## src/rtl/uart_pkg.sv

```systemverilog
// uart_pkg: register offsets, STATUS/CTRL bit indices and shared FSM state encoding for uart_mmio.
// Latency: n/a (types and constants only).
// Backpressure: n/a.
package uart_pkg;

    // Byte offsets inside the 16-byte UART window
    localparam logic [3:0] UART_TXDATA = 4'h0;
    localparam logic [3:0] UART_RXDATA = 4'h4;
    localparam logic [3:0] UART_STATUS = 4'h8;
    localparam logic [3:0] UART_CTRL   = 4'hC;

    // STATUS bit indices
    localparam int ST_RX_AVAIL  = 0;
    localparam int ST_RX_FULL   = 1;
    localparam int ST_TX_FULL   = 2;
    localparam int ST_TX_EMPTY  = 3;
    localparam int ST_TX_BUSY   = 4;
    localparam int ST_RX_OVR    = 5;
    localparam int ST_FRAME_ERR = 6;
    localparam int ST_PAR_ERR   = 7;
    localparam int ST_TX_OVF    = 8;

    // CTRL bit indices
    localparam int CT_TX_EN    = 0;
    localparam int CT_RX_EN    = 1;
    localparam int CT_SOFT_RST = 2;
    localparam int CT_PAR_EN   = 3;
    localparam int CT_PAR_ODD  = 4;
    localparam int CT_RXIE     = 5;
    localparam int CT_TXIE     = 6;
    localparam int CT_DIV_LSB  = 16;

    localparam logic [15:0] DIV_MIN = 16'd4;

    typedef enum logic [2:0] {
        S_IDLE,
        S_START,
        S_DATA,
        S_PARITY,
        S_STOP
    } uart_state_t;

    // Divisors below DIV_MIN leave too few clocks for the RX mid-bit sampling
    function automatic logic [15:0] clamp_div(input logic [15:0] d);
        return (d < DIV_MIN) ? DIV_MIN : d;
    endfunction

endpackage

```

## src/rtl/sync_fifo.sv

```systemverilog
// sync_fifo: single-clock FIFO, first-word fall-through (dout shows the head entry).
// Latency: a push is visible on dout / count the cycle after the pushing edge.
// Backpressure: push at full is dropped (full checked before same-cycle pop); pop at empty is a no-op.
// Ports: clk, rst (sync, active-high), push/din, pop/dout, full, empty, count.
module sync_fifo #(
    parameter int WIDTH = 8,
    parameter int DEPTH = 16
) (
    input  logic                     clk,
    input  logic                     rst,
    input  logic                     push,
    input  logic                     pop,
    input  logic [WIDTH-1:0]         din,
    output logic [WIDTH-1:0]         dout,
    output logic                     full,
    output logic                     empty,
    output logic [$clog2(DEPTH):0]   count
);
    localparam int AW    = $clog2(DEPTH);
    localparam int CNT_W = AW + 1;

    logic [WIDTH-1:0] r_mem [DEPTH];
    logic [AW-1:0]    r_wr_ptr;
    logic [AW-1:0]    r_rd_ptr;
    logic [CNT_W-1:0] r_count;
    logic             w_push_ok;
    logic             w_pop_ok;

    assign full      = (r_count == CNT_W'(DEPTH));
    assign empty     = (r_count == '0);
    assign count     = r_count;
    assign dout      = r_mem[r_rd_ptr];
    assign w_push_ok = push & ~full;
    assign w_pop_ok  = pop & ~empty;

    always_ff @(posedge clk) begin
        if (w_push_ok) begin
            r_mem[r_wr_ptr] <= din;
        end
    end

    always_ff @(posedge clk) begin
        if (rst) begin
            r_wr_ptr <= '0;
            r_rd_ptr <= '0;
            r_count  <= '0;
        end else begin
            // Pointers are DEPTH-sized (power of two) so they wrap naturally
            if (w_push_ok) r_wr_ptr <= r_wr_ptr + 1'b1;
            if (w_pop_ok)  r_rd_ptr <= r_rd_ptr + 1'b1;
            if (w_push_ok && !w_pop_ok)      r_count <= r_count + 1'b1;
            else if (!w_push_ok && w_pop_ok) r_count <= r_count - 1'b1;
        end
    end

endmodule

```

## src/rtl/uart_mmio.sv

```systemverilog
// uart_mmio: memory-mapped UART with TX/RX FIFOs, programmable divisor, parity, sticky errors and irq.
// Latency: register read data valid the cycle after the read edge; TXDATA write to line low = 2 edges.
// Backpressure: none on the bus; TX push at full and RX byte at full are dropped and flagged sticky.
// Ports: clk, rst; bus sel_uart/mem_write/mem_read/addr/write_data/readed_data; serial data_in_rx/data_out_tx; irq.
module uart_mmio
    import uart_pkg::*;
#(
    parameter int          FIFO_DEPTH = 16,
    parameter logic [15:0] DIV_RESET  = 16'd868,
    parameter int          STOP_BITS  = 1
) (
    input  logic        clk,
    input  logic        rst,
    input  logic        sel_uart,
    input  logic        mem_write,
    input  logic        mem_read,
    input  logic [3:0]  addr,
    input  logic [31:0] write_data,
    output logic [31:0] readed_data,
    input  logic        data_in_rx,
    output logic        data_out_tx,
    output logic        irq
);
    localparam int CW = $clog2(FIFO_DEPTH) + 1;

    // ---------------- register file ----------------
    logic        r_tx_en, r_rx_en, r_par_en, r_par_odd, r_rxie, r_txie, r_soft_rst;
    logic [15:0] r_div;
    logic [3:0]  r_sticky;      // {tx_ovf, par_err, frame_err, rx_ovr}
    logic        w_clr;
    logic [3:0]  w_reg;
    logic        w_wr_tx, w_wr_stat, w_wr_ctrl, w_rd, w_rd_rx;
    logic [31:0] w_status, w_ctrl;
    logic        w_unused;

    // soft_rst clears everything except CTRL one cycle after it is written
    assign w_clr     = rst | r_soft_rst;
    assign w_reg     = {addr[3:2], 2'b00};
    assign w_rd      = sel_uart & mem_read;
    assign w_wr_tx   = sel_uart & mem_write & (w_reg == UART_TXDATA);
    assign w_wr_stat = sel_uart & mem_write & (w_reg == UART_STATUS);
    assign w_wr_ctrl = sel_uart & mem_write & (w_reg == UART_CTRL);
    assign w_rd_rx   = w_rd & (w_reg == UART_RXDATA);

    // ---------------- FIFOs ----------------
    logic          w_tx_pop, w_tx_full, w_tx_empty;
    logic [7:0]    w_tx_dout;
    logic [CW-1:0] w_tx_count;
    logic          w_rx_push, w_rx_pop, w_rx_full, w_rx_empty;
    logic [7:0]    w_rx_dout, r_rx_shift;
    logic [CW-1:0] w_rx_count;

    assign w_rx_pop = w_rd_rx & ~w_rx_empty;

    sync_fifo #(.WIDTH(8), .DEPTH(FIFO_DEPTH)) u_tx_fifo (
        .clk(clk), .rst(w_clr), .push(w_wr_tx), .pop(w_tx_pop), .din(write_data[7:0]),
        .dout(w_tx_dout), .full(w_tx_full), .empty(w_tx_empty), .count(w_tx_count)
    );

    sync_fifo #(.WIDTH(8), .DEPTH(FIFO_DEPTH)) u_rx_fifo (
        .clk(clk), .rst(w_clr), .push(w_rx_push), .pop(w_rx_pop), .din(r_rx_shift),
        .dout(w_rx_dout), .full(w_rx_full), .empty(w_rx_empty), .count(w_rx_count)
    );

    // ---------------- TX engine ----------------
    uart_state_t r_tx_state, w_tx_nxt;
    logic [16:0] r_tx_cnt, w_tx_stop_len;
    logic [15:0] r_tx_div;
    logic [2:0]  r_tx_bit;
    logic [7:0]  r_tx_shift;
    logic        r_tx_par, r_tx_par_en, w_tx_line, w_tx_bit_end, w_tx_stop_end, w_tx_busy;

    assign w_tx_busy     = (r_tx_state != S_IDLE);
    assign w_tx_stop_len = 17'(STOP_BITS) * {1'b0, r_tx_div};
    assign w_tx_bit_end  = (r_tx_cnt == {1'b0, r_tx_div} - 17'd1);
    assign w_tx_stop_end = (r_tx_cnt == w_tx_stop_len - 17'd1);

    always_comb begin
        w_tx_nxt  = r_tx_state;
        w_tx_pop  = 1'b0;
        w_tx_line = 1'b1;
        case (r_tx_state)
            S_IDLE: begin
                if (r_tx_en && !w_tx_empty) begin
                    w_tx_pop = 1'b1;
                    w_tx_nxt = S_START;
                end
            end
            S_START: begin
                w_tx_line = 1'b0;
                if (w_tx_bit_end) w_tx_nxt = S_DATA;
            end
            S_DATA: begin
                w_tx_line = r_tx_shift[0];
                if (w_tx_bit_end && r_tx_bit == 3'd7) w_tx_nxt = r_tx_par_en ? S_PARITY : S_STOP;
            end
            S_PARITY: begin
                w_tx_line = r_tx_par;
                if (w_tx_bit_end) w_tx_nxt = S_STOP;
            end
            S_STOP: begin
                if (w_tx_stop_end) w_tx_nxt = S_IDLE;
            end
            default: w_tx_nxt = S_IDLE;
        endcase
    end

    always_ff @(posedge clk) begin
        if (w_clr) r_tx_state <= S_IDLE;
        else       r_tx_state <= w_tx_nxt;
    end

    always_ff @(posedge clk) begin
        if (w_clr) begin
            data_out_tx <= 1'b1;
            r_tx_cnt    <= '0;
            r_tx_bit    <= '0;
            r_tx_shift  <= '0;
            r_tx_par    <= 1'b0;
            r_tx_par_en <= 1'b0;
            r_tx_div    <= DIV_MIN;
        end else begin
            // Line is registered off the state, hence the extra edge from push to start bit
            data_out_tx <= w_tx_line;
            if (r_tx_state == S_IDLE) begin
                r_tx_cnt <= '0;
                r_tx_bit <= '0;
                if (w_tx_pop) begin
                    // Framing parameters are frozen for the whole frame
                    r_tx_shift  <= w_tx_dout;
                    r_tx_par    <= (^w_tx_dout) ^ r_par_odd;
                    r_tx_par_en <= r_par_en;
                    r_tx_div    <= clamp_div(r_div);
                end
            end else begin
                if (w_tx_nxt != r_tx_state || (r_tx_state == S_DATA && w_tx_bit_end)) r_tx_cnt <= '0;
                else                                                                  r_tx_cnt <= r_tx_cnt + 17'd1;
                if (r_tx_state == S_DATA && w_tx_bit_end) begin
                    r_tx_shift <= r_tx_shift >> 1;
                    r_tx_bit   <= r_tx_bit + 3'd1;
                end
            end
        end
    end

    // ---------------- RX engine ----------------
    uart_state_t r_rx_state, w_rx_nxt;
    logic        r_rx_s1, r_rx_s2, r_rx_s3;   // s1/s2 synchroniser, s3 edge history
    logic [15:0] r_rx_cnt, r_rx_div;
    logic [2:0]  r_rx_bit;
    logic        r_rx_pbit, r_rx_par_en, r_rx_par_odd;
    logic        w_rx_fall, w_rx_half, w_rx_bit_end;
    logic        w_ovr_evt, w_frame_evt, w_par_evt, w_tx_ovf_evt;

    assign w_rx_fall    = r_rx_s3 & ~r_rx_s2;
    assign w_rx_half    = (r_rx_cnt == (r_rx_div >> 1) - 16'd1);
    assign w_rx_bit_end = (r_rx_cnt == r_rx_div - 16'd1);

    always_comb begin
        w_rx_nxt    = r_rx_state;
        w_rx_push   = 1'b0;
        w_frame_evt = 1'b0;
        w_par_evt   = 1'b0;
        w_ovr_evt   = 1'b0;
        case (r_rx_state)
            S_IDLE:   if (r_rx_en && w_rx_fall) w_rx_nxt = S_START;
            // A start bit that is high again at mid-bit was a glitch
            S_START:  if (w_rx_half) w_rx_nxt = r_rx_s2 ? S_IDLE : S_DATA;
            S_DATA:   if (w_rx_bit_end && r_rx_bit == 3'd7) w_rx_nxt = r_rx_par_en ? S_PARITY : S_STOP;
            S_PARITY: if (w_rx_bit_end) w_rx_nxt = S_STOP;
            S_STOP: begin
                if (w_rx_bit_end) begin
                    w_rx_nxt = S_IDLE;
                    if (!r_rx_s2)                                                      w_frame_evt = 1'b1;
                    else if (r_rx_par_en && ((^r_rx_shift) ^ r_rx_pbit ^ r_rx_par_odd)) w_par_evt   = 1'b1;
                    else if (w_rx_full)                                                w_ovr_evt   = 1'b1;
                    else                                                               w_rx_push   = 1'b1;
                end
            end
            default: w_rx_nxt = S_IDLE;
        endcase
    end

    always_ff @(posedge clk) begin
        if (w_clr) r_rx_state <= S_IDLE;
        else       r_rx_state <= w_rx_nxt;
    end

    always_ff @(posedge clk) begin
        if (w_clr) begin
            {r_rx_s1, r_rx_s2, r_rx_s3} <= 3'b111;
            r_rx_cnt     <= '0;
            r_rx_div     <= DIV_MIN;
            r_rx_bit     <= '0;
            r_rx_shift   <= '0;
            r_rx_pbit    <= 1'b0;
            r_rx_par_en  <= 1'b0;
            r_rx_par_odd <= 1'b0;
        end else begin
            r_rx_s1 <= data_in_rx;
            r_rx_s2 <= r_rx_s1;
            r_rx_s3 <= r_rx_s2;
            if (r_rx_state == S_IDLE) begin
                r_rx_cnt     <= '0;
                r_rx_bit     <= '0;
                r_rx_div     <= clamp_div(r_div);
                r_rx_par_en  <= r_par_en;
                r_rx_par_odd <= r_par_odd;
            end else begin
                if (w_rx_nxt != r_rx_state || (r_rx_state == S_DATA && w_rx_bit_end)) r_rx_cnt <= '0;
                else                                                                  r_rx_cnt <= r_rx_cnt + 16'd1;
                if (r_rx_state == S_DATA && w_rx_bit_end) begin
                    r_rx_shift <= {r_rx_s2, r_rx_shift[7:1]};
                    r_rx_bit   <= r_rx_bit + 3'd1;
                end
                if (r_rx_state == S_PARITY && w_rx_bit_end) r_rx_pbit <= r_rx_s2;
            end
        end
    end

    // ---------------- CTRL / STATUS / read path / irq ----------------
    assign w_tx_ovf_evt = w_wr_tx & w_tx_full;

    assign w_status = {23'b0, r_sticky, w_tx_busy, w_tx_empty, w_tx_full, w_rx_full, ~w_rx_empty};
    assign w_ctrl   = {r_div, 9'b0, r_txie, r_rxie, r_par_odd, r_par_en, 1'b0, r_rx_en, r_tx_en};

    // write_data[15:9] and addr[1:0] have no register behind them
    assign w_unused = ^{write_data[15:9], addr[1:0], w_tx_count, w_rx_count};

    always_ff @(posedge clk) begin
        if (rst) begin
            r_tx_en    <= 1'b1;
            r_rx_en    <= 1'b1;
            r_par_en   <= 1'b0;
            r_par_odd  <= 1'b0;
            r_rxie     <= 1'b0;
            r_txie     <= 1'b0;
            r_div      <= DIV_RESET;
            r_soft_rst <= 1'b0;
        end else begin
            r_soft_rst <= w_wr_ctrl & write_data[CT_SOFT_RST];
            if (w_wr_ctrl) begin
                r_tx_en   <= write_data[CT_TX_EN];
                r_rx_en   <= write_data[CT_RX_EN];
                r_par_en  <= write_data[CT_PAR_EN];
                r_par_odd <= write_data[CT_PAR_ODD];
                r_rxie    <= write_data[CT_RXIE];
                r_txie    <= write_data[CT_TXIE];
                r_div     <= write_data[CT_DIV_LSB +: 16];
            end
        end
    end

    always_ff @(posedge clk) begin
        if (w_clr) begin
            r_sticky    <= '0;
            readed_data <= '0;
            irq         <= 1'b0;
        end else begin
            // Set term is OR-ed after the clear mask so a coincident event survives
            r_sticky <= (r_sticky & ~(w_wr_stat ? write_data[ST_TX_OVF:ST_RX_OVR] : 4'b0))
                      | {w_tx_ovf_evt, w_par_evt, w_frame_evt, w_ovr_evt};
            irq <= (r_rxie & ~w_rx_empty) | (r_txie & w_tx_empty & ~w_tx_busy);
            if (w_rd) begin
                case (w_reg)
                    UART_RXDATA: readed_data <= w_rx_empty ? 32'h0 : {24'h0, w_rx_dout};
                    UART_STATUS: readed_data <= w_status;
                    UART_CTRL:   readed_data <= w_ctrl;
                    default:     readed_data <= 32'h0;
                endcase
            end
        end
    end

endmodule

```

## config.mk

```make
export PLATFORM = ihp-sg13g2
export DESIGN_NAME = uart_mmio
export DESIGN_NICKNAME = d
export VERILOG_FILES = /design/src/rtl/uart_pkg.sv /design/src/rtl/sync_fifo.sv /design/src/rtl/uart_mmio.sv
export SDC_FILE = /design/constraint.sdc
export NUM_CORES = 1
export LEC_CHECK = 0
export BUFFER_PORTS_ARGS = -buffer_cell sg13g2_buf_2
export CORE_UTILIZATION = 55
export CTS_BUF_LIST = sg13g2_buf_4 sg13g2_buf_8
export DETAILED_ROUTE_END_ITERATION = 16
export PLACE_DENSITY = 0.75
export SLEW_MARGIN = 20
export SYNTH_ARGS = -nofsm -noshare
export SYNTH_HDL_FRONTEND = slang
export SYNTH_SLANG_ARGS = --single-unit
```

## constraint.sdc

```tcl
create_clock -name clk -period 3.4 [get_ports clk]
set_input_delay 0.68 -clock clk [delete_from_list [all_inputs] [get_ports clk]]
set_output_delay 0.68 -clock clk [all_outputs]
set_load 0.02 [all_outputs]
```

=== Word-level counts from Yosys, hierarchy flattened ===
Memory sizes are Yosys's and may differ from the RTL's. A register that Yosys moved wholly into a read port is not among the register bits.
Index checks and enable logic that the tools add are counted.

* Bits in registers: 188
* RAM bits: 256
* Input bits: 42
* Output and inout port bits: 34
* Logic and storage cells: 199
* Memories kept: 2

{| class="wikitable"
|+ Memories
! memory !! words !! bits a word !! read ports !! clocked after Yosys merged registers in !! wr ports !! RTL line !! RTL
|-
| u_rx_fifo.r_mem || 16 || 8 || 1 || 1 || 1 || sync_fifo.sv:22 || <nowiki>logic [WIDTH-1:0] r_mem [DEPTH];</nowiki>
|-
| u_tx_fifo.r_mem || 16 || 8 || 1 || 1 || 1 || sync_fifo.sv:22 ||
|}

* Add/subtract/negate cells: 15
* Magnitude comparators: 1
* Equality and inequality tests: 21
* Multiplexer cells: 54
* Bitwise operators: 32
* Reduce and logical (&&, ||, !) cells: 38

{| class="wikitable"
|+ Operator list
! operator !! number
|-
| $pmux W32 S3 || 1
|-
| $mux W3 || 12
|-
| $eq A16 B16 Y1 || 2
|-
| $mux W8 || 4
|-
| $pmux W3 S5 || 2
|-
| $mux W1 || 23
|-
| $mux W4 || 5
|-
| $mux W5 || 4
|-
| $add A17 B1 Y17 const B || 1
|-
| $and A1 B1 Y1 || 17
|-
| $eq A17 B17 Y1 || 1
|-
| $sub A16 B1 Y17 const B || 1
|-
| $add A16 B1 Y16 const B || 1
|-
| $add A4 B1 Y4 const B || 4
|-
| $lt A16 B3 Y1 const B || 1
|-
| $mux W16 || 1
|-
| $reduce_xor A8 Y1 || 2
|-
| $sub A15 B1 Y16 const B || 1
|-
| $sub A16 B1 Y16 const B || 1
|-
| $eq A3 B2 Y1 const B || 4
|-
| $eq A3 B3 Y1 const B || 4
|-
| $logic_and A1 B1 Y1 || 12
|-
| $add A5 B1 Y5 const B || 2
|-
| $eq A5 B5 Y1 const B || 2
|-
| other kinds (25) || 53
|}

=== Logic depth before layout (Yosys ltp) ===
Gate-level depths: netlist (run 1).

* Word-level depth: 13
* Gate-level depth with buffers: 15
* Gate-level depth less buffers: 8

=== Cells and area by module ===
From an unflattened synthesis (run 1), not the netlist that was laid out.

* Cells, all modules: 2057
* Area, all modules: 41843.1 um2

{| class="wikitable"
|+ By module, submodules not included
! module !! instances !! cells an instance !! area an instance (um2) !! sequential area each (um2)
|-
| uart_mmio || 1 || 1075 || 16658.7 || 7593.3
|-
| sync_fifo at u_rx_fifo || 1 || 492 || 12692.9 || 7103.4
|-
| sync_fifo at u_tx_fifo || 1 || 490 || 12491.5 || 7103.4
|}

=== Worst setup path after synthesis (run 1) ===
OpenSTA, ideal clock, no wires.

* Kind: input -> register
* From: in sel_uart
* To: mem u_tx_fifo.r_mem[1][0]
* Setup time: 0.118 ns
* Arrival time: 1.942 ns
* Slack: 1.340 ns
* Stages on the path: 12
* Cells stage by stage: buf_2 -> nand2_1 -> nor3_1 -> nor2b_1 -> buf_2 -> nand2_1 -> or2_1 -> buf_2 -> or3_1 -> buf_1 -> buf_2 -> mux2_1

* Word-level cells in the longest chain between the ends: 5

{| class="wikitable"
|+ Ends and longest elaborated chain
! element !! RTL line !! RTL
|-
| from (decl) || uart_mmio.sv:14 || <nowiki>input logic sel_uart,</nowiki>
|-
| $and A1 B1 Y1 (2 in a row) || uart_mmio.sv:40 || <nowiki>assign w_wr_tx = sel_uart & mem_write & (w_reg == UART_TXDATA);</nowiki>
|-
| $and A1 B1 Y1 || sync_fifo.sv:33 || <nowiki>assign w_push_ok = push & ~full;</nowiki>
|-
| $mux W1 || sync_fifo.sv:37 || <nowiki>if (w_push_ok) begin</nowiki>
|-
| $mux W1 (not written as such) || sync_fifo.sv:38 || <nowiki>r_mem[r_wr_ptr] <= din;</nowiki>
|-
| to (decl) || sync_fifo.sv:22 ||
|}

No other way between the ends.

=== Worst setup path after layout (run 1) ===
* From: reg r_rx_div[1]
* To: mem u_rx_fifo.r_mem[9][3]

* Word-level cells in the longest chain between the ends: 7

{| class="wikitable"
|+ Ends and longest elaborated chain
! element !! RTL line !! RTL
|-
| from (decl) || uart_mmio.sv:149 || <nowiki>logic [15:0] r_rx_cnt, r_rx_div;</nowiki>
|-
| from (signal assigned) || uart_mmio.sv:206 || <nowiki>r_rx_div <= clamp_div(r_div);</nowiki>
|-
| $sub A16 B1 Y16 || uart_mmio.sv:157 || <nowiki>assign w_rx_bit_end = (r_rx_cnt == r_rx_div - 16'd1);</nowiki>
|-
| $eq A16 B16 Y1 || uart_mmio.sv:157 ||
|-
| $mux W1 || uart_mmio.sv:172 || <nowiki>if (w_rx_bit_end) begin</nowiki>
|-
| $mux W1 || uart_mmio.sv:165 || <nowiki>case (r_rx_state)</nowiki>
|-
| $and A1 B1 Y1 || sync_fifo.sv:33 ||
|-
| $mux W1 || sync_fifo.sv:37 ||
|-
| $mux W1 (not written as such) || sync_fifo.sv:38 ||
|-
| to (decl) || sync_fifo.sv:22 ||
|}

No other way between the ends.

==> results.cfg, run 1 <==
[clock_tree]
tritoncts = done
number_of_buffers_inserted_during_clock_tree_synthesis = 65
clock_path_buffers = 3
clkLatencyLatePin_ns = 0.32
clock_tree.root_cell = sg13g2_buf_8
cts_htree_levels = 3
cts.clk_slew.worst_paths_ns = 0.03
postCtsResizedCells = 0
setup_fix_buffers_added_after_clock_tree_synthesis = 0
ctsHoldBuffers = 0
clock_sinks = 445

[detailed_routing]
detailedRoute.firstIterationViolations = 644
vias_per_cell = 5.99
routed_wire_length_per_instance_um = 28.3
wirelength_um = 69300
dr.pass1.iters = 5
detail-route-antenna-nets = 0
residual_drc_count = 0
vias_post_dr = 14700

[die]
floorplan.die.width_um = 310
start_util_pct = 55.7
nWellTaps = 0
fp.coreArea_um2 = 74700
floorplan.die_area_um2 = 96200
io_pins = 76
num_rows = 72
fp.dieH_um = 310

[cells_and_area]
fin_nets = 2496
filler_cell_count = 3634
post_route_cells_drive_above_1_share_pct = 6.52
most_used_cells_in_the_layout_excluding_fill_and_tap_cells = 445 x sg13g2_dfrbpq_1, 445 x sg13g2_tiehi, 271 x sg13g2_mux2_1, 170 x sg13g2_nand2_1, 132 x sg13g2_buf_1
area_growth_syn_to_layout_pct = 8.63
antenna_cells_inserted = 0
multi_input_area_um2 = 16900
layout.area.seq_um2 = 21800

[pwr]
finalPower_mw = 11.3
powerDensity_nw_per_um2 = 250
switching_share_pct = 17.8
leakagePower_nw = 2070
power.internal_mw = 9.30
power_share_of_the_clock_group_pct = 23.7
power.switching_mw = 2.02
seq_power_share_pct = 65.7
share_comb_of_total_power_pct = 10.7
power.ir.vdd_worst_mv = 4.09

[yosys]
mean_post_synth_cell_area_um2 = 20.6
yosysSeqAreaShare_pct = 52.3
syn-instance-count = 2024
syn_area_um2 = 41700
postSynthRegisterBits = 445
netlist-cell-type-count = 38
postSynth.topFlopCell = sg13g2_dfrbpq_1
yosysWarnings = 1

[worst_setup_path]
r2r-end = u_rx_fifo.r_mem[9][3]$_DFFE_PP_
buffer_and_inverter_count_on_the_worst_path = 1
critical_path_peak_fanout = 8
worst_setup_path_start_kind = flop
worst-endpoint-required_ns = 3.60
ff2ff_path_depth = 9
rr_startpoint = r_rx_div[1]$_SDFFE_PP0P_
critPathSlowestCell = sg13g2_nand3_1
crit_arrival_ns = 3.03
critical-path-max-stage-delay_ns = 0.45
cell_chain_of_the_critical_path = nor3_2 > nand4_1 > xnor2_1 > or4_1 > a221oi_1 > nand3_1 > buf_2 > nor3_2 > mux2_1
critPathCaptureType = flop
criticalPathCategory = flop to flop
r2r_setup_slack_ns = 0.56
cp_common_cell = sg13g2_nor3_2
timing.critical_path.max_delay_family = simple AND/OR/NAND/NOR gates

[sta]
final-hold-violation-count = 0
worst_pin_slew_ns = 0.583
postLayoutSetupSlackWorst_ns = 0.564
max_freq_mhz = 353
fanout_violations = 0
setup_violations = 0
min_period_over_period_pct = 83.4
minimum_clock_period_after_layout_ns = 2.84
final_max_slew_viol_count = 0
setup_repair_after_global_routing_missed_its_margin = false
clock-skew-final_ns = 0.0152
finalSetupTns_ns = 0
worst_slew_margin_rel_pct = 76.7

[global_route]
antenna_violations_before_repair = 0
grt_max_degree = 9
global_route.usage.total_pct = 9.24
vias_in_the_first_global_route = 15400
grt_first_pass_wirelength_um = 108000
remaining_global_route_overflow = 0

[placed_design]
io_buffers = 59
detailedPlace.worstSlack_ns = 0.583
dp_hpwl_um = 53200
globalplace.congestion = 0.499

[worst_hold_path]
worst_hold_path.endpoint = r_rx_s2$_SDFF_PP1_
worst_hold_depth = 1
hold_path.startpoint = r_rx_s1$_SDFF_PP1_
worst_hold_path_type = flop to flop

[run_status]
outcome = completed

[run]
number_of_max_cap_violations = 0
-- routing by layer --
| metal | global-route usage (%) | vias up | wire length [um] |
|---|---|---|---|
| Metal1 | - | 7776 | - |
| Metal5 | 0 | - | 0 |
| Metal2 | 23.9 | 6683 | 38700 |
| Metal3 | 14.0 | 239 | 29300 |
| Metal4 | 0.0263 | 0 | 1330 |
-- worst reg2reg max path: stages (launching register included) --
cell	delay, ns
sg13g2_dfrbpq_1	0.26
sg13g2_nor3_2	0.26
sg13g2_nand4_1	0.27
sg13g2_xnor2_1	0.18
sg13g2_or4_1	0.20
sg13g2_a221oi_1	0.19
sg13g2_nand3_1	0.45
sg13g2_buf_2	0.25
sg13g2_nor3_2	0.42
sg13g2_mux2_1	0.26
-- power groups by stage --
| stage | logic, mW | clock network [mW] | registers, mW |
|---|---|---|---|
| after floorplan | 1.05 | 0 | 7.43 |
| after global placement | 1.16 | 0 | 7.50 |
| after detailed placement | 1.19 | 0 | 7.51 |
| after CTS | 1.20 | 2.70 | 7.44 |
| after global routing | 1.33 | 2.88 | 7.45 |
| final | 1.21 | 2.68 | 7.44 |
-- cell type report --
class / instances / share of cell area, %
multi-input combinational: 1265 / 37.4
timing repair buffer: 195 / 3.38
clock buffer: 66 / 3.44
inverter: 30 / 0.361
sequential: 445 / 48.2
tie: 452 / 7.25
-- worst max path at each step --
stage	start	endpoint	slack, ns	cells past startpoint
after global routing	r_rx_div[1]$_SDFFE_PP0P_	u_rx_fifo.r_mem[9][7]$_DFFE_PP_	0.33	9
after global placement	r_rx_div[1]$_SDFFE_PP0P_	u_rx_fifo.r_mem[9][5]$_DFFE_PP_	0.66	9
final	r_rx_div[1]$_SDFFE_PP0P_	u_rx_fifo.r_mem[9][3]$_DFFE_PP_	0.56	9
after CTS	r_rx_div[1]$_SDFFE_PP0P_	u_rx_fifo.r_mem[8][7]$_DFFE_PP_	0.54	9
after detailed placement	r_rx_div[1]$_SDFFE_PP0P_	u_rx_fifo.r_mem[9][6]$_DFFE_PP_	0.58	9
after floorplan	sel_uart	u_tx_fifo.r_mem[1][0]$_DFFE_PP_	1.34	12
-- sequential cells by signal (all words and copies together), names as in the netlist, 4 cells and up, named ones only --
register / count
r_sticky: 4
r_rx_cnt: 16
u_rx_fifo.count: 5
r_rx_shift: 8
u_rx_fifo.r_rd_ptr: 4
u_tx_fifo.r_wr_ptr: 4
r_tx_cnt: 17
r_rx_div: 16
r_div: 16
r_tx_shift: 8
u_tx_fifo.r_rd_ptr: 4
r_tx_div: 16
u_tx_fifo.count: 5
u_rx_fifo.r_wr_ptr: 4
u_rx_fifo.r_mem: 128
u_tx_fifo.r_mem: 128
readed_data: 25
-- per-stage QoR --
step	instances	hold WS [ns]	instance area [um^2]	utilization (%)
2_1_floorplan	2474	0.253	44900	-
3_3_place_gp	2387	0.256	43700	58.5
3_5_place_dp	2387	0.268	43700	58.5
4_1_cts	2453	0.279	45300	60.6
5_1_grt	2453	0.287	45300	60.6
6_report	2453	0.278	45300	60.6
-- cells by family after synthesis --
logic type | after synthesis | share of synthesized area (%)
flip-flops | 445 | 52.3
buffers and inverters | 312 | 7.01
AND/OR/NAND/NOR | 609 | 13.2
XOR/XNOR | 105 | 3.66
multiplexers | 350 | 19.0
AO/OA/AOI/OAI | 201 | 4.75
other | 2 | 0.0348
-- synth_stat cells, types with 8 or more instances --
master	number	share of area, %
sg13g2_mux2_1	271	12
sg13g2_buf_4	16	0.56
sg13g2_nand4_1	20	0.52
sg13g2_and2_1	38	0.83
sg13g2_nor2_1	116	2.0
sg13g2_buf_8	25	1.4
sg13g2_nor2b_1	36	0.78
sg13g2_buf_2	40	0.87
sg13g2_and4_1	9	0.31
sg13g2_a21oi_1	97	2.1
sg13g2_mux4_1	79	7.2
sg13g2_a21o_1	8	0.24
sg13g2_or3_1	13	0.40
sg13g2_nand3_1	31	0.68
sg13g2_nand2b_1	26	0.57
sg13g2_a22oi_1	27	0.70
sg13g2_nand2_1	170	3.0
sg13g2_xor2_1	50	1.7
sg13g2_nor4_1	18	0.47
sg13g2_nand3b_1	12	0.37
sg13g2_xnor2_1	55	1.9
sg13g2_nor3_2	15	0.59
sg13g2_o21ai_1	55	1.2
sg13g2_and3_1	10	0.30
sg13g2_nor3_1	59	1.3
sg13g2_or2_1	16	0.35
sg13g2_buf_1	198	3.4
sg13g2_dfrbpq_1	445	52
sg13g2_a221oi_1	14	0.49
sg13g2_inv_1	30	0.39
Power figures use the tool's default switching activity.
==> run 2: changes to the inputs <==
ABC_AREA = 1   (was unset)
PLACE_DENSITY = 0.78   (was 0.75)
clock period = 2.3 ns   (was 3.4 ns; I/O delays follow)
==> run 2 against run 1 <==
Net effect: power is 52% higher; worst setup slack got worse by 0.81 ns; wire length grew 15%; synthesized area fell by 1.1%; the run now ends with setup timing unresolved; critical path type unchanged; maximum frequency is 11% higher; highest routed layer unchanged; sequential cell count is the same; combinational power up 83%.
==> results.cfg, run 2 <==
[worst_setup_path]
worst_setup_path_start_kind = flop
r2r-end = r_rx_cnt[13]$_SDFF_PP0_
rr_startpoint = r_rx_div[1]$_SDFFE_PP0P_
crit_arrival_ns = 2.74
critPathCaptureType = flop
worst-endpoint-required_ns = 2.49
r2r_setup_slack_ns = -0.25
criticalPathCategory = flop to flop
ff2ff_path_depth = 17
critical_path_peak_fanout = 7

[die]
start_util_pct = 55.4
floorplan.die.width_um = 309
floorplan.die_area_um2 = 95200
num_rows = 72
fp.dieH_um = 309
nWellTaps = 0
fp.coreArea_um2 = 74300
io_pins = 76

[yosys]
syn_area_um2 = 41200
yosysSeqAreaShare_pct = 52.9
synth_top_area_share_pct = 52.9
mean_post_synth_cell_area_um2 = 15.3
most_used_standard_cell_by_instance_count_after_synthesis = sg13g2_o21ai_1
synth.top_cells.by_count = 469 x sg13g2_o21ai_1, 448 x sg13g2_nand2_1, 445 x sg13g2_dfrbpq_1
netlist-cell-type-count = 37
postSynth.topFlopCell = sg13g2_dfrbpq_1
netlist_top_cells_area = sg13g2_dfrbpq_1 53%, sg13g2_o21ai_1 10%, sg13g2_nand2_1 7.9%
yosysWarnings = 1
syn-instance-count = 2695
synth_top_area_cell = sg13g2_dfrbpq_1
postSynthRegisterBits = 445

[sta]
final-hold-violation-count = 0
setup_repair_after_global_routing_missed_its_margin = true
final_max_slew_viol_count = 0
worst_slew_margin_rel_pct = 82.6
clock-skew-final_ns = 0.0121
finalHoldWorstSlack_ns = 0.271
finalSetupTns_ns = -26.75
setup_violations = 193
max_freq_mhz = 392
min_period_over_period_pct = 111
fanout_violations = 0
postLayoutSetupSlackWorst_ns = -0.249
minimum_clock_period_after_layout_ns = 2.55
worst_pin_slew_ns = 0.435

[cells_and_area]
final_core_utilization_pct = 65.2
top_regs = u_rx_fifo.r_mem x128, u_tx_fifo.r_mem x128, readed_data x25
multi_input_area_um2 = 16000
mostFrequentLayoutCell = sg13g2_o21ai_1
antenna_cells_inserted = 0
area_growth_syn_to_layout_pct = 17.7
fin_nets = 3431
most_used_cells_in_the_layout_excluding_fill_and_tap_cells = 469 x sg13g2_o21ai_1, 445 x sg13g2_tiehi, 442 x sg13g2_dfrbpq_1, 398 x sg13g2_nand2_1, 261 x sg13g2_inv_1
filler_cell_count = 3655
post_route_cells_drive_above_1_share_pct = 12.2
layout.area.seq_um2 = 21800
layoutNonFillerInstCount = 3388

[clock_tree]
cts_htree_levels = 3
cts.clk_slew.worst_paths_ns = 0.04
clkLatencyLatePin_ns = 0.32
clock_path_buffers = 3
clock_tree.root_cell = sg13g2_buf_8
ctsHoldBuffers = 0
number_of_buffers_inserted_during_clock_tree_synthesis = 65
clock_sinks = 445
tritoncts = done

[detailed_routing]
dr.pass1.iters = 5
vias_post_dr = 19600
detail-route-antenna-nets = 0
residual_drc_count = 0
vias_per_cell = 5.80
routed_wire_length_per_instance_um = 23.5
wirelength_um = 79500
detailedRoute.firstIterationViolations = 1249

[placed_design]
dp_hpwl_um = 60100
numPlacedInstances = 3262
globalplace.congestion = 0.470
io_buffers = 59

[worst_hold_path]
hold_path.startpoint = r_rx_s1$_SDFF_PP1_
worst_hold_path_type = flop to flop
worst_hold_path.endpoint = r_rx_s2$_SDFF_PP1_
worst_hold_depth = 1

[global_route]
grt_max_degree = 9
vias_in_the_first_global_route = 18900
remaining_global_route_overflow = 0
grt_first_pass_wirelength_um = 122000
global_route.usage.total_pct = 10.5
antenna_violations_before_repair = 0

[pwr]
leakagePower_nw = 1870
powerDensity_nw_per_um2 = 356
finalPower_mw = 17.3
power.ir.vdd_worst_mv = 10.7

[run_status]
violations = setup timing
outcome = finished, violations left

[run]
number_of_max_cap_violations = 0
[run 2: cell count changes after synthesis, moves of 20 or more]
cell            before  now
sg13g2_nand3_1      31  147
sg13g2_nor2_1      116  142
sg13g2_nor2b_1      36   16
sg13g2_nor3_1       59   34
sg13g2_xor2_1       50    9
sg13g2_a21oi_1      97  230
sg13g2_mux4_1       79    0
sg13g2_nand2_1     170  448
sg13g2_inv_1        30  267
sg13g2_buf_2        40   17
sg13g2_nand2_2       5   26
sg13g2_o21ai_1      55  469
sg13g2_and2_1       38    4
sg13g2_mux2_1      271    0
[run 2: repair_timing]
item / 4_1_cts / 5_1_grt
setup buffers: 41 / 34
gates resized for setup: 69 / 118
pin swaps: 16 / 43
setup endpoints to repair: 175 / 196
[run 2: logic make-up (layout without fill, tap and decap cells)]
kind of cell	Yosys count	count (layout)	synth area share [%]
xor gates and xnor gates	83	83	2.93
DFF	445	445	52.9
other	2	452	0.0352
and+or+nand+nor	918	918	18.6
buffers and inverters	510	753	9.04
AOI/OAI and AO/OA	737	737	16.5
[run 2: power by group]
| group | switching (mW) | internal [mW] | total (mW) |
|---|---|---|---|
| clock | 1.87 | 2.11 | 3.98 |
| sequential | 0.159 | 10.9 | 11.1 |
| combinational | 1.39 | 0.820 | 2.21 |
| total | 3.42 | 13.8 | 17.3 |
[run 2: critical path, stage by stage (launching register included)]
cell,delay [ns]
sg13g2_dfrbpq_2,0.20
sg13g2_nor2_2,0.07
sg13g2_nand4_1,0.12
sg13g2_buf_2,0.12
sg13g2_nor3_2,0.11
sg13g2_nand4_1,0.17
sg13g2_nor3_2,0.25
sg13g2_nand4_1,0.22
sg13g2_nand3_1,0.13
sg13g2_nand2_2,0.09
sg13g2_nor4_2,0.21
sg13g2_nand2b_1,0.15
sg13g2_nor3_2,0.10
sg13g2_nor2_2,0.07
sg13g2_a21oi_2,0.07
sg13g2_nand2_2,0.12
sg13g2_buf_8,0.12
sg13g2_nor3_2,0.08
[run 2: worst max-delay path by stage]
stage,start,end,slack (ns)
after CTS,r_rx_div[1]$_SDFFE_PP0P_,r_rx_cnt[1]$_SDFF_PP0_,-0.07
after floorplan,r_rx_div[1]$_SDFFE_PP0P_,r_rx_cnt[7]$_SDFF_PP0_,-0.07
after global placement,r_rx_div[1]$_SDFFE_PP0P_,u_rx_fifo.r_mem[1][2]$_DFFE_PP_,-0.08
after global routing,r_rx_div[1]$_SDFFE_PP0P_,r_rx_cnt[1]$_SDFF_PP0_,-0.39
final,r_rx_div[1]$_SDFFE_PP0P_,r_rx_cnt[13]$_SDFF_PP0_,-0.25
after detailed placement,r_rx_div[1]$_SDFFE_PP0P_,u_rx_fifo.r_mem[1][1]$_DFFE_PP_,-0.17
[run 2: routing by layer]
layer	vias up	track usage (%)	wire, um
Metal1	10100	-	-
Metal2	8894	27.5	43500
Metal3	638	15.5	31900
Metal4	0	0.183	4090
Metal5	-	0	0
[run 2: cell type report]
type	instances	share of cell area, %
tie cells	452	6.77
inverters	272	3.15
multi-input cells	1738	33.1
clock buffers	66	3.21
repair buffers	415	8.80
flip-flops and latches	445	45.0
[run 2: per-stage QoR]
step / area [um^2] / worst slack (ns)
5_1_grt: 48500 / -0.394
3_3_place_gp: 45300 / -0.0819
2_1_floorplan: 44400 / -0.0706
6_report: 48500 / -0.249
3_5_place_dp: 45300 / -0.171
4_1_cts: 47600 / -0.0678
==> run 3: changes to the inputs <==
RECOVER_POWER = 100   (was unset)
==> run 3 against run 2 <==
Net effect: highest routed layer is now Metal5; via count barely moved; sequential cell count did not move; critical path depth stayed put; clock skew fell by 0.00090 ns; critical endpoint unchanged; the flow still finishes with violations (setup timing); worst setup slack worse by 0.0035 ns; hold slack about the same; design area fell by 0.15%; maximum frequency fell by 0.14%.
==> results.cfg, run 3 (synthesis gave the netlist of run 2 again) <==
[run_status]
outcome = finished, violations left
violations = setup timing

[die]
fp.dieH_um = 309
fp.coreArea_um2 = 74300
floorplan.die.width_um = 309
nWellTaps = 0
start_util_pct = 55.4
num_rows = 72
io_pins = 76
floorplan.die_area_um2 = 95200

[detailed_routing]
dr.pass1.iters = 5
vias_per_cell = 5.80
vias_post_dr = 19700
wirelength_um = 79400
residual_drc_count = 0
detail-route-antenna-nets = 0
routed_wire_length_per_instance_um = 23.4
detailedRoute.firstIterationViolations = 1219

[sta]
worst_slew_margin_rel_pct = 81.0
final-hold-violation-count = 0
max_freq_mhz = 392
min_period_over_period_pct = 111
clock-skew-final_ns = 0.0112
minimum_clock_period_after_layout_ns = 2.55
postLayoutSetupSlackWorst_ns = -0.252
worst_pin_slew_ns = 0.475
fanout_violations = 0
setup_repair_after_global_routing_missed_its_margin = true
setup_violations = 193
final_max_slew_viol_count = 0

[cells_and_area]
filler_cell_count = 3673
mostFrequentLayoutCell = sg13g2_o21ai_1
fin_nets = 3431
layout.area.seq_um2 = 21800
most_used_cells_in_the_layout_excluding_fill_and_tap_cells = 469 x sg13g2_o21ai_1, 445 x sg13g2_tiehi, 442 x sg13g2_dfrbpq_1, 398 x sg13g2_nand2_1, 287 x sg13g2_buf_1
multi_input_area_um2 = 16000
final_core_utilization_pct = 65.1
top_regs = u_rx_fifo.r_mem x128, u_tx_fifo.r_mem x128, readed_data x25
area_growth_syn_to_layout_pct = 17.5
post_route_cells_drive_above_1_share_pct = 11.2
antenna_cells_inserted = 0

[worst_setup_path]
critical_path_peak_fanout = 7
critPathCaptureType = flop
worst_setup_path_start_kind = flop
criticalPathCategory = flop to flop
worst-endpoint-required_ns = 2.49
crit_arrival_ns = 2.74

[worst_hold_path]
worst_hold_path_type = flop to flop

[clock_tree]
cts_htree_levels = 3
clock_sinks = 445
number_of_buffers_inserted_during_clock_tree_synthesis = 65
cts.clk_slew.worst_paths_ns = 0.04
clock_tree.root_cell = sg13g2_buf_8
clkLatencyLatePin_ns = 0.32
clock_path_buffers = 3
tritoncts = done

[pwr]
power.ir.vdd_worst_mv = 10.7
powerDensity_nw_per_um2 = 357
leakagePower_nw = 1870

[global_route]
vias_in_the_first_global_route = 18900
global_route.usage.total_pct = 10.5
grt_first_pass_wirelength_um = 122000
grt_max_degree = 9
antenna_violations_before_repair = 0
remaining_global_route_overflow = 0

[placed_design]
io_buffers = 59
dp_hpwl_um = 60100
detailedPlace.worstSlack_ns = -0.171
globalplace.congestion = 0.470

[run]
number_of_max_cap_violations = 0
## run 3: cell types whose count changed in the layout (fill, tap and decap cells not counted)
cell,previous run,this run
sg13g2_buf_4,15,13
sg13g2_buf_2,97,65
sg13g2_buf_1,253,287
## run 3: repair_timing
item | in CTS | in global routing
gates resized for setup | 69 | 118
pin swaps | 16 | 43
setup buffers | 41 | 34
hold endpoints to repair | 0 | 0
hold buffers | 0 | 0
endpoints found under the setup margin | 175 | 196
gates cloned | 0 | 0
## run 3: area by class of cell
| type | instances | area share [%] |
|---|---|---|
| tie cells | 452 | 6.78 |
| multi-input cells | 1738 | 33.1 |
| clock buffers | 66 | 3.22 |
| flip-flops and latches | 445 | 45.0 |
| repair buffers | 415 | 8.66 |
| inverters | 272 | 3.15 |
## run 3: worst paths after layout
kind	cells past startpoint	slack, ns	end	from
max	17	-0.25	r_rx_cnt[13]$_SDFF_PP0_	r_rx_div[1]$_SDFFE_PP0P_
min	1	0.27	r_rx_s2$_SDFF_PP1_	r_rx_s1$_SDFF_PP1_
max reg2reg	17	-0.25	r_rx_cnt[13]$_SDFF_PP0_	r_rx_div[1]$_SDFFE_PP0P_
min reg2reg	1	0.27	r_rx_s2$_SDFF_PP1_	r_rx_s1$_SDFF_PP1_
## run 3: power by group
part / internal, mW / switching (mW)
registers: 10.9 / 0.159
logic: 0.817 / 1.39
clock network: 2.11 / 1.87
## run 3: stage by stage
stage | area (um^2) | hold WS [ns] | TNS (ns) | total power [mW] | std cells
after global routing | 48400 | 0.247 | -53.38 | 17.8 | 3388
after floorplan | 44400 | 0.253 | -0.678 | 12.6 | 3145
after CTS | 47600 | 0.259 | -1.80 | 17.2 | 3367
after detailed placement | 45300 | 0.260 | -11.65 | 13.2 | 3262
after global placement | 45300 | 0.259 | -1.36 | 13.1 | 3262
final | 48400 | 0.272 | -27.02 | 17.3 | 3388
## run 3: metal layers
metal,GRT usage (%),vias to the layer above,routed length [um]
Metal5,0,-,14
Metal4,0.183,2,3910
Metal3,15.5,639,31900
Metal2,27.5,8902,43600
Metal1,-,10100,-
## run 3: critical path, cell delays in order (launching register included)
cell             delay, ns
sg13g2_dfrbpq_2       0.20
sg13g2_nor2_2         0.07
sg13g2_nand4_1        0.12
sg13g2_buf_2          0.12
sg13g2_nor3_2         0.11
sg13g2_nand4_1        0.17
sg13g2_nor3_2         0.25
sg13g2_nand4_1        0.22
sg13g2_nand3_1        0.13
sg13g2_nand2_2        0.09
sg13g2_nor4_2         0.21
sg13g2_nand2b_1       0.15
sg13g2_nor3_2         0.10
sg13g2_nor2_2         0.07
sg13g2_a21oi_2        0.07
sg13g2_nand2_2        0.12
sg13g2_buf_8          0.12
sg13g2_nor3_2         0.08
